===== src/rtl/fpu_issue_arbiter.sv =====
// fpu_issue_arbiter
//   Shares one pipelined FPU datapath between two requesters. Arbitrates,
//   resolves the rounding mode at grant, drives the FPU issue port, tracks
//   in-flight operations in a {valid, src, ill} shift register sized to the
//   FPU latency, steers each result back to its requester and keeps sticky
//   exception flags {IL, OF, NX}.
//
//   Optional feature macro: FPU_ARB_RR_EN
//     defined   -> round-robin arbitration (the requester not granted last
//                  wins on contention; favours requester 0 out of reset)
//     undefined -> fixed priority, requester 0 always wins
//
// Ports
//   CLK, RST                 clock (rising edge), async active-low reset
//   reqN_valid/ready         request handshake; ready is the grant
//   reqN_a, reqN_b           operands
//   reqN_rm                  0-3 static mode, 3'b111 dynamic, 4-6 illegal
//   frm                      global dynamic rounding mode
//   flush                    kill everything in flight and pending issue
//   issue_valid/a/b/rm       FPU issue port
//   fpu_ovf, fpu_nx          FPU result flags, valid LATENCY cycles after issue
//   rsp0_valid, rsp1_valid   one-cycle response strobes
//   rsp_ovf, rsp_nx          flags of the responding operation
//   fflags, fflags_clr       sticky {IL, OF, NX} and its clear
//   busy                     anything in the issue register or pipe
module fpu_issue_arbiter #(
    parameter int LATENCY = 5,
    parameter int DW      = 32
) (
    input  logic          CLK,
    input  logic          RST,
    input  logic          req0_valid,
    output logic          req0_ready,
    input  logic [DW-1:0] req0_a,
    input  logic [DW-1:0] req0_b,
    input  logic [2:0]    req0_rm,
    input  logic          req1_valid,
    output logic          req1_ready,
    input  logic [DW-1:0] req1_a,
    input  logic [DW-1:0] req1_b,
    input  logic [2:0]    req1_rm,
    input  logic [1:0]    frm,
    input  logic          flush,
    output logic          issue_valid,
    output logic [DW-1:0] issue_a,
    output logic [DW-1:0] issue_b,
    output logic [1:0]    issue_rm,
    input  logic          fpu_ovf,
    input  logic          fpu_nx,
    output logic          rsp0_valid,
    output logic          rsp1_valid,
    output logic          rsp_ovf,
    output logic          rsp_nx,
    output logic [2:0]    fflags,
    input  logic          fflags_clr,
    output logic          busy
);

    logic          grant0;
    logic          grant1;
    logic [2:0]    sel_rm;
    logic [1:0]    res_rm;
    logic          res_ill;
    logic          iss_src;
    logic          iss_ill;
    logic [LATENCY-1:0] pipe_valid;
    logic [LATENCY-1:0] pipe_src;
    logic [LATENCY-1:0] pipe_ill;
    logic          rsp_fire;

`ifdef FPU_ARB_RR_EN
    // Requester that wins when both are valid.
    logic rr_ptr;

    always_ff @(posedge CLK or negedge RST) begin
        if (!RST) begin
            rr_ptr <= 1'b0;
        end else if (grant0 || grant1) begin
            rr_ptr <= grant0;
        end
    end
`endif

    always_comb begin
        grant0 = 1'b0;
        grant1 = 1'b0;
        if (!flush) begin
`ifdef FPU_ARB_RR_EN
            if (req0_valid && req1_valid) begin
                grant0 = ~rr_ptr;
                grant1 = rr_ptr;
            end else begin
                grant0 = req0_valid;
                grant1 = req1_valid;
            end
`else
            grant0 = req0_valid;
            grant1 = req1_valid & ~req0_valid;
`endif
        end
    end

    assign req0_ready = grant0;
    assign req1_ready = grant1;

    // Rounding-mode resolution for whichever requester is granted.
    assign sel_rm = grant1 ? req1_rm : req0_rm;

    always_comb begin
        res_rm  = sel_rm[1:0];
        res_ill = 1'b0;
        if (sel_rm == 3'b111) begin
            res_rm = frm;
        end else if (sel_rm[2]) begin
            res_rm  = 2'b00;
            res_ill = 1'b1;
        end
    end

    // Issue register. flush forces both grants low, so it empties itself.
    always_ff @(posedge CLK or negedge RST) begin
        if (!RST) begin
            issue_valid <= 1'b0;
            issue_a     <= '0;
            issue_b     <= '0;
            issue_rm    <= '0;
            iss_src     <= 1'b0;
            iss_ill     <= 1'b0;
        end else begin
            issue_valid <= grant0 | grant1;
            if (grant0 || grant1) begin
                issue_a  <= grant1 ? req1_a : req0_a;
                issue_b  <= grant1 ? req1_b : req0_b;
                issue_rm <= res_rm;
                iss_src  <= grant1;
                iss_ill  <= res_ill;
            end
        end
    end

    // In-flight pipe; the last entry lines up with the FPU result cycle.
    always_ff @(posedge CLK or negedge RST) begin
        if (!RST) begin
            pipe_valid <= '0;
            pipe_src   <= '0;
            pipe_ill   <= '0;
        end else begin
            pipe_valid[0] <= issue_valid & ~flush;
            pipe_src[0]   <= iss_src;
            pipe_ill[0]   <= iss_ill;
            for (int unsigned i = 1; i < LATENCY; i++) begin
                pipe_valid[i] <= pipe_valid[i-1] & ~flush;
                pipe_src[i]   <= pipe_src[i-1];
                pipe_ill[i]   <= pipe_ill[i-1];
            end
        end
    end

    // A result arriving in the flush cycle belongs to a killed operation.
    assign rsp_fire = pipe_valid[LATENCY-1] & ~flush;

    always_ff @(posedge CLK or negedge RST) begin
        if (!RST) begin
            rsp0_valid <= 1'b0;
            rsp1_valid <= 1'b0;
            rsp_ovf    <= 1'b0;
            rsp_nx     <= 1'b0;
            fflags     <= '0;
        end else begin
            rsp0_valid <= rsp_fire & ~pipe_src[LATENCY-1];
            rsp1_valid <= rsp_fire & pipe_src[LATENCY-1];
            rsp_ovf    <= rsp_fire & fpu_ovf;
            rsp_nx     <= rsp_fire & fpu_nx;
            // Clear first, then OR in this cycle's flags so a set wins.
            fflags     <= (fflags_clr ? 3'b000 : fflags) |
                          (rsp_fire ? {pipe_ill[LATENCY-1], fpu_ovf, fpu_nx} : 3'b000);
        end
    end

    assign busy = issue_valid | (|pipe_valid);

endmodule


===== config.mk =====
export PLATFORM = asap7
export DESIGN_NAME = fpu_issue_arbiter
export DESIGN_NICKNAME = d
export VERILOG_FILES = /design/src/rtl/fpu_issue_arbiter.sv
export SDC_FILE = /design/constraint.sdc
export NUM_CORES = 1
export LEC_CHECK = 0
export BUFFER_PORTS_ARGS = -buffer_cell BUFx2_ASAP7_75t_R
export CORE_MARGIN = 1
export CORE_UTILIZATION = 54
export CORNER = TC
export CTS_BUF_LIST = BUFx4_ASAP7_75t_R BUFx8_ASAP7_75t_R
export DETAILED_ROUTE_END_ITERATION = 6
export GPL_ROUTABILITY_DRIVEN = 0
export PLACE_DENSITY = 0.95
export SETUP_SLACK_MARGIN = 10.0
export SYNTH_ARGS = -nofsm -noshare
export SYNTH_HDL_FRONTEND = slang
export SYNTH_SLANG_ARGS = --single-unit

===== constraint.sdc =====
# times in ps, capacitances in fF
create_clock -name CLK -period 370 [get_ports CLK]
set_input_delay 37 -clock CLK [delete_from_list [all_inputs] [get_ports CLK]]
set_output_delay 37 -clock CLK [all_outputs]
set_load 10 [all_outputs]

==> reports/qor.yml, run 1 <==
clock_network:
  clk_path_buf_depth: 2
  postCtsSetupBuffers: 0
  cts_tree: "done"
  clk_latency_ps: 64
  clkSinkCount: 91
  htree_levels: 3
  cts_buffers: 9
  ctsRootBufferMaster: "BUFx4"
  clkTransAtPathRegs_ps: 26
worst_setup_path:
  crit_required_ps: 333
  path_delay_family: "flip-flops"
  critical_path_class: "register to primary output"
  critPathSlowestCell: "DFFASRHQNx1"
  path_cells: "AND4x1, AND3x1, INVx1, BUFx2"
  cp_slowest_stage_delay_ps: 71
  path_max_fanout: 3
  end_kind: "primary output"
  path_buf_inv: 2
  start_kind: "register"
  cp_data_arrival_time_ps: 240
route:
  post_drt_wl_per_cell_um: 1.93
  vias_per_cell: 6.41
  ant_nets: 0
  drtPass1Iterations: 4
  wl_um: 1480
  vias: 4916
  drc_errors: 0
  drt_iter0_markers: 121
run:
  max_cap_violations: 0
global_route:
  grt_max_degree: 68
  grt_pass1_wl_um: 2380
  grt_pass1_vias: 4985
  grt_usage_pct: 11.0
  grt_overflow: 0
floorplanning:
  coreArea_um2: 117
  die_y_um: 12.9
  row_count: 40
  pin_count: 221
  die-area_um2: 166
  die_width_um: 12.9
  initial_utilization_pct: 54.7
pwr:
  comb_power_share_pct: 38.2
  power_frac_clock_pct: 22.8
  power.density_nw_per_um2: 8120
  p_leak_nw: 50.5
  ir_drop_mv: 4.49
  swShare_pct: 41.2
  p_int_uw: 408
  finalPower_uw: 694
  pwr-share-seq_pct: 38.9
  power.switching_uw: 286
timing:
  fmax_ghz: 3.61
  grt_setup_unrepaired: "no"
  holdWs_ps: 5.57
  maxSlewHeadroom_pct: 42.6
  min_period_over_period_pct: 74.8
  finalHoldViolations: 0
  setup_viol: 0
  period_needed_ps: 277
  final_max_slew_viol_count: 0
  clock_skew_ps: 3.81
  fin_ws_ps: 93.1
  tns_ps: 0
  worstMarginPinSlew_ps: 184
synthesis:
  synth_area_per_cell_um2: 0.167
  synth-compound-area-share_pct: 30.9
  syn_area_um2: 64.1
  syn_inst: 384
  async_flop_share_pct: 100
  yosysSeqAreaShare_pct: 53.8
  synth.distinct_cells: 27
  ys_ff_latch: 91
  synth_flop_cell: "DFFASRHQNx1"
  synth_xor_area_share_pct: 0
  ys_warn_count: 1
  synth-simple-area-share_pct: 3.50
  synth_comb_area_leader: "compound AO/OA/AOI/OAI gates"
  synthAdderAreaFrac_pct: 0
finish:
  nNetsFinal: 826
  fillCellCount: 533
  final_common_cell: "BUFx2"
  drive_gt1_share_pct: 47.0
  final_cell_mix: "BUFx2 (224), INVx1 (91), DFFASRHQNx1 (91), TIEHIx1 (91), AO22x1 (70)"
  area.growth.synth_to_final_pct: 33.3
  antennaDiodeCount: 0
place:
  dp_hpwl_um: 1150
  port_buffers: 220
  post-place-ws_ps: 86.5
status:
  status: "completed"
hold_path:
  hold_class: "primary input to register"
synth_stat cells, drive strengths merged (2+ instances only):
cell type / number / area share [%]
AND2: 8 / 1.2
AND3: 3 / 0.41
AND4: 3 / 0.48
AO21: 3 / 0.41
AO22: 130 / 28
BUF: 31 / 5.1
DFFASRHQN: 91 / 54
INV: 94 / 6.6
NOR2: 7 / 0.95
OA21: 3 / 0.48
OA31: 2 / 0.68
final timing paths:
check	from	end	slack (ps)	cells after the start
worst max-delay path	issue_valid	busy	93	4
worst min-delay path	flush	pipe_valid[1]	6	2
worst max register to register	pipe_valid[4]	fflags[1]	213	3
worst min register to register	pipe_ill[1]	pipe_ill[2]	43	1
max in group asynchronous	RST	issue_b[14]	241	3
min in group asynchronous	RST	issue_b[23]	6	2
worst register-to-register path: cells and delay by family, from the launching register on:
| kind | cells | stage delay (ps) |
|---|---|---|
| AO/OA/AOI/OAI | 1 | 16 |
| flip-flops | 1 | 72 |
| AND/OR/NAND/NOR | 2 | 53 |
area by class of cell:
type	count	area (µm²)	share of cell area, %
tie	91	3.98	4.66
clock buffer	10	1.09	1.28
timing repair buffer	228	16.8	19.6
tap	80	2.33	2.73
inverter	94	4.21	4.93
multi-input combinational	167	22.1	25.8
clock inverter	6	0.481	0.563
sequential	91	34.5	40.4
sequential cells by signal, summed over array words and instances, names as in the netlist:
signal	cells
fflags	3
issue_b	32
rsp0_valid	1
rsp_nx	1
iss_src	1
issue_a	32
rsp1_valid	1
rsp_ovf	1
iss_ill	1
pipe_ill	5
issue_rm	2
pipe_valid	5
issue_valid	1
pipe_src	5
timing repair:
action	in CTS	in global routing
endpoints found under the hold margin	12	0
gates resized for setup	0	0
hold buffers	5	0
metal layers:
metal | up-vias | wire, µm | GRT usage (%) | part of all wire (%)
M5 | 0 | 98 | 4.37 | 6.6
M1 | 1830 | - | - | -
M4 | 129 | 229 | 5.94 | 15
M6 | 0 | 0 | 0 | 0
M3 | 405 | 664 | 20.8 | 45
M7 | - | 0 | 0 | 0
M2 | 2552 | 491 | 23.8 | 33
power groups by stage:
stage	sequential [mW]	clock, mW	combinational, mW
global placement	0.276	0	0.260
global route	0.272	0.169	0.275
CTS	0.270	0.160	0.265
finish	0.270	0.158	0.265
floorplan	0.275	0	0.199
detailed placement	0.277	0	0.264
through the flow:
stage	util (%)	area, µm²	cells
4_1_cts	72.9	85.5	767
3_5_place_dp	71.3	83.5	746
6_report	72.9	85.5	767
2_1_floorplan	-	68.1	474
5_1_grt	72.9	85.5	767
3_3_place_gp	71.3	83.5	746
kinds of logic after synthesis:
kind of cell / Yosys count
other: 1
AO/OA/AOI/OAI: 143
buffers and inverters: 125
AND/OR/NAND/NOR: 24
flip-flops: 91
(Power assumes the default switching activity.)
==> inputs of run 2 (changes only) <==
--- a/config.mk
+++ b/config.mk
@@ -7,12 +7,12 @@
 export LEC_CHECK = 0
 export BUFFER_PORTS_ARGS = -buffer_cell BUFx2_ASAP7_75t_R
 export CORE_MARGIN = 1
-export CORE_UTILIZATION = 54
+export CORE_UTILIZATION = 50
 export CORNER = TC
 export CTS_BUF_LIST = BUFx4_ASAP7_75t_R BUFx8_ASAP7_75t_R
 export DETAILED_ROUTE_END_ITERATION = 6
 export GPL_ROUTABILITY_DRIVEN = 0
-export PLACE_DENSITY = 0.95
+export PLACE_DENSITY = 0.93
 export SETUP_SLACK_MARGIN = 10.0
 export SYNTH_ARGS = -nofsm -noshare
 export SYNTH_HDL_FRONTEND = slang
==> constraint.sdc (replaced) <==
# times in ps, capacitances in fF
create_clock -name CLK -period 265 [get_ports CLK]
set_input_delay 26.5 -clock CLK [delete_from_list [all_inputs] [get_ports CLK]]
set_output_delay 26.5 -clock CLK [all_outputs]
set_load 10 [all_outputs]
==> run 2 against run 1 <==
First-iteration DRC count up 43%; register-to-register slack lost 110 ps; largest power group is now combinational cells; largest cell class unchanged; sequential power grew 40%; combinational power grew 57%; clock power is 39% higher; power up 46%.
==> reports/qor.yml, run 2 (synthesis gave the netlist of run 1 again) <==
worst_setup_path:
  cp_data_arrival_time_ps: 221
  rr_worst_depth: 4
  path_delay_family: "flip-flops"
  reg2reg_slack_ps: 101
  path_buf_inv: 2
  path_cells: "AND4x1, AND3x1, INVx1, BUFx6f"
  crit_start: "issue_valid"
  path_max_fanout: 2
  start_kind: "register"
  critical_path_class: "register to primary output"
  path_depth: 4
  rr_endpoint: "fflags[0]"
  crit_required_ps: 239
  critPathSlowestCell: "DFFASRHQNx1"
  r2r_start: "pipe_valid[4]"
  cp_slowest_stage_delay_ps: 66
  end_kind: "primary output"
timing:
  min_period_over_period_pct: 93.6
  finalHoldViolations: 0
  fin_ws_ps: 17.1
  clock_skew_ps: 3.71
  holdWs_ps: 2.68
  fmax_ghz: 4.03
  worstMarginPinSlew_ps: 166
  setup_viol: 0
  maxSlewHeadroom_pct: 48.1
  grt_setup_unrepaired: "yes"
  period_needed_ps: 248
  final_max_slew_viol_count: 0
  tns_ps: 0
clock_network:
  cts_buffers: 9
  clkSinkCount: 91
  cts_tree: "done"
  clk_path_buf_depth: 2
  clk_latency_ps: 64
  clkTransAtPathRegs_ps: 27
  ctsRootBufferMaster: "BUFx4"
  htree_levels: 3
place:
  port_buffers: 220
  dp_hpwl_um: 1160
  placedCellCount: 752
  post-place-ws_ps: 29.5
run:
  max_cap_violations: 0
route:
  drc_errors: 0
  vias_per_cell: 6.38
  post_drt_wl_per_cell_um: 2.02
  drtPass1Iterations: 4
  vias: 5751
  wl_um: 1820
  ant_nets: 0
  drt_iter0_markers: 173
finish:
  final_common_cell: "BUFx2"
  multi_input_area_um2: 22.1
  ff_latch_area_um2: 34.5
  nNetsFinal: 959
  reg_top3: "issue_a x32, issue_b x32"
  fin_cells: 902
  fillCellCount: 528
  drive_gt1_share_pct: 55.6
  final_cell_mix: "BUFx2 (348), INVx1 (91), DFFASRHQNx1 (91), TIEHIx1 (91), AO22x1 (70)"
  antennaDiodeCount: 0
  area.growth.synth_to_final_pct: 48.7
pwr:
  finalPower_mw: 1.01
  power.density_nw_per_um2: 10600
  ir_drop_mv: 6.42
  p_leak_nw: 60.4
global_route:
  grt_pass1_wl_um: 2720
  grt_overflow: 0
  grt_pass1_vias: 5493
  grt_max_degree: 68
  grt_usage_pct: 12.0
hold_path:
  hold_class: "primary input to register"
  hold_depth: 3
  min-delay-start: "req0_a[16]"
  hold_path_end: "issue_a[16]"
floorplanning:
  pin_count: 221
  row_count: 41
  die_y_um: 13.3
  initial_utilization_pct: 51.3
  die_width_um: 13.3
  coreArea_um2: 125
  die-area_um2: 178
status:
  status: "completed"
run 2: what timing repair did:
action / in CTS / in global routing
setup buffers: 2 / 2
endpoints found under the setup margin: 1 / 1
pin swaps: 0 / 1
gates resized for setup: 1 / 2
hold endpoints to repair: 94 / 17
hold buffers: 109 / 21
run 2: final cells by class:
| cell class | instances | share of cell area [%] |
|---|---|---|
| Clock buffer | 11 | 1.25 |
| Timing Repair Buffer | 361 | 27.9 |
| Clock inverter | 5 | 0.352 |
| Sequential cell | 91 | 36.2 |
| Tie cell | 91 | 4.18 |
| Multi-Input combinational cell | 167 | 23.2 |
| Tap cell | 82 | 2.51 |
| Inverter | 94 | 4.42 |
run 2: worst max path at each step:
stage             endpoint
2_1_floorplan         busy
3_3_place_gp   issue_a[16]
3_5_place_dp   issue_a[16]
4_1_cts               busy
5_1_grt               busy
6_report              busy
run 2: tightest hold or removal path, stage by stage:
cell,delay (ps)
BUFx2,15
AO22x1,21
AO22x1,20
run 2: report_power, final:
part / total, mW / internal, mW / switching [mW]
logic: 0.416 / 0.153 / 0.263
registers: 0.378 / 0.363 / 0.0154
clock network: 0.220 / 0.0867 / 0.134
run 2: metrics by stage:
stage,util [%],cell area (µm²)
floorplan,-,68.1
global placement,67.1,83.9
detailed placement,67.1,83.9
CTS,74.9,93.6
global route,76.3,95.3
finish,76.3,95.3
run 2: routing by layer:
layer  part of all wire (%)  track usage [%]  wire length [µm]
M2                       31             25.4               564
M3                       49             24.2               889
M4                       15             4.74               267
M5                      5.5             4.80               101
M6                        0                0                 0
M7                        0                0                 0
==> inputs of run 3 (changes only) <==
--- a/config.mk
+++ b/config.mk
@@ -7,12 +7,12 @@
 export LEC_CHECK = 0
 export BUFFER_PORTS_ARGS = -buffer_cell BUFx2_ASAP7_75t_R
 export CORE_MARGIN = 1
-export CORE_UTILIZATION = 50
+export CORE_UTILIZATION = 49
 export CORNER = TC
-export CTS_BUF_LIST = BUFx4_ASAP7_75t_R BUFx8_ASAP7_75t_R
+export CTS_BUF_LIST = BUFx16f_ASAP7_75t_R
 export DETAILED_ROUTE_END_ITERATION = 6
 export GPL_ROUTABILITY_DRIVEN = 0
-export PLACE_DENSITY = 0.93
+export PLACE_DENSITY = 0.92
 export SETUP_SLACK_MARGIN = 10.0
 export SYNTH_ARGS = -nofsm -noshare
 export SYNTH_HDL_FRONTEND = slang
==> run 3 against run 2 <==
Largest cell class unchanged; sequential cell count did not move; cell count shrank 14%; count of clock-buffer cells in the layout is 2 lower; combinational power down 11%; non-clock buffer count shrank 131; register-to-register slack gained 13 ps; via count is 12% lower; clock power increased by 91%; clock skew decreased by 0.59 ps; design area shrank 7.7%; first-iteration DRC count is 54% lower.
==> reports/qor.yml, run 3 (synthesis gave the netlist of run 1 again) <==
status:
  status: "completed"
timing:
  clock_skew_ps: 3.12
  grt_setup_unrepaired: "no"
  setup_viol: 0
  min_period_over_period_pct: 92.6
  worstMarginPinSlew_ps: 138
  fmax_ghz: 4.07
  tns_ps: 0
  maxSlewHeadroom_pct: 56.8
  final_max_slew_viol_count: 0
  finalHoldViolations: 0
  period_needed_ps: 245
  holdWs_ps: 3.47
global_route:
  grt_overflow: 0
  grt_usage_pct: 10.4
  grt_pass1_vias: 5035
  grt_pass1_wl_um: 2400
  grt_max_degree: 68
route:
  vias: 5035
  wl_um: 1510
  drtPass1Iterations: 4
  drt_iter0_markers: 80
  drc_errors: 0
  vias_per_cell: 6.51
  ant_nets: 0
  post_drt_wl_per_cell_um: 1.95
clock_network:
  clkSinkCount: 91
  postCtsSetupBuffers: 0
  htree_levels: 3
  clkTransAtPathRegs_ps: 12
  ctsRootBufferMaster: "BUFx16f"
  cts_resized: 0
  clk_path_buf_depth: 2
  cts_tree: "done"
  cts-hold-fix-buffers: 2
  cts_buffers: 9
  clk_latency_ps: 47
finish:
  final_common_cell: "BUFx2"
  nNetsFinal: 828
  stdcell_area_um2: 87.9
  multi_input_area_um2: 22.1
  final_cell_mix: "BUFx2 (222), INVx1 (91), DFFASRHQNx1 (91), TIEHIx1 (91), AO22x1 (70)"
  antennaDiodeCount: 0
  drive_gt1_share_pct: 47.2
  reg_top3: "issue_a x32, issue_b x32"
  area.growth.synth_to_final_pct: 37.2
  fillCellCount: 611
  ff_latch_area_um2: 34.5
  fin_util_pct: 68.1
worst_setup_path:
  cp_slowest_stage_delay_ps: 67
  critPathSlowestCell: "DFFASRHQNx1"
  end_kind: "primary output"
  start_kind: "register"
  crit_required_ps: 239
  path_max_fanout: 3
  critical_path_class: "register to primary output"
  cp_data_arrival_time_ps: 219
  path_cells: "AND4x1, AND3x1, INVx1, BUFx2"
floorplanning:
  coreArea_um2: 129
  initial_utilization_pct: 49.6
  row_count: 42
  die_width_um: 13.4
  pin_count: 221
  die-area_um2: 181
  die_y_um: 13.4
place:
  dpl-instance-area_um2: 84.0
  port_buffers: 220
  dp_hpwl_um: 1190
pwr:
  p_leak_nw: 54.3
  power.density_nw_per_um2: 13300
  finalPower_mw: 1.17
  ir_drop_mv: 5.03
hold_path:
  hold_class: "primary input to register"
run:
  max_cap_violations: 0
[run 3: path summary, 6_finish.rpt]
check                         startpoint     endpoint  slack [ps]  depth (start not counted)
min in group asynchronous            RST  issue_b[21]           4                          2
hold reg to reg              pipe_ill[1]  pipe_ill[2]          45                          1
setup / recovery             issue_valid         busy          20                          4
hold / removal                    frm[0]  issue_rm[0]           3                          2
setup reg to reg           pipe_valid[4]    fflags[1]         114                          3
max in group asynchronous            RST  issue_rm[1]         173                          3
[run 3: final cells by class]
type,count,share of cell area (%)
Sequential cell,91,39.2
Multi-Input combinational cell,167,25.1
Timing Repair Buffer,230,19.3
Inverter,94,4.79
Tie cell,91,4.53
Clock buffer,9,3.28
Tap cell,84,2.79
Clock inverter,7,0.945
[run 3: routing by layer]
metal  vias to the layer above  routed length, µm  GRT usage [%]
M2                        2624                482           21.5
M4                         125                225           5.15
M3                         452                685           20.0
M7                           -                  0              0
M6                           0                  0              0
M1                        1834                  -              -
M5                           0                114           4.97
[run 3: critical path, delay by kind of cell (launching register included)]
family | cells | cell delay [ps]
flip-flops | 1 | 67
buffers and inverters | 2 | 43
AND/OR/NAND/NOR | 2 | 59
[run 3: report_power, final]
part / total (mW) / internal, mW / switching [mW]
sequential: 0.382 / 0.366 / 0.0152
combinational: 0.371 / 0.123 / 0.248
clock: 0.420 / 0.246 / 0.173
total: 1.17 / 0.736 / 0.436
[run 3: through the flow]
stage,setup slack (ps),std cells
6_report,19.5,773
5_1_grt,10.8,773
4_1_cts,18.3,772
3_5_place_dp,40.4,754
3_3_place_gp,48.7,754
2_1_floorplan,83.1,474
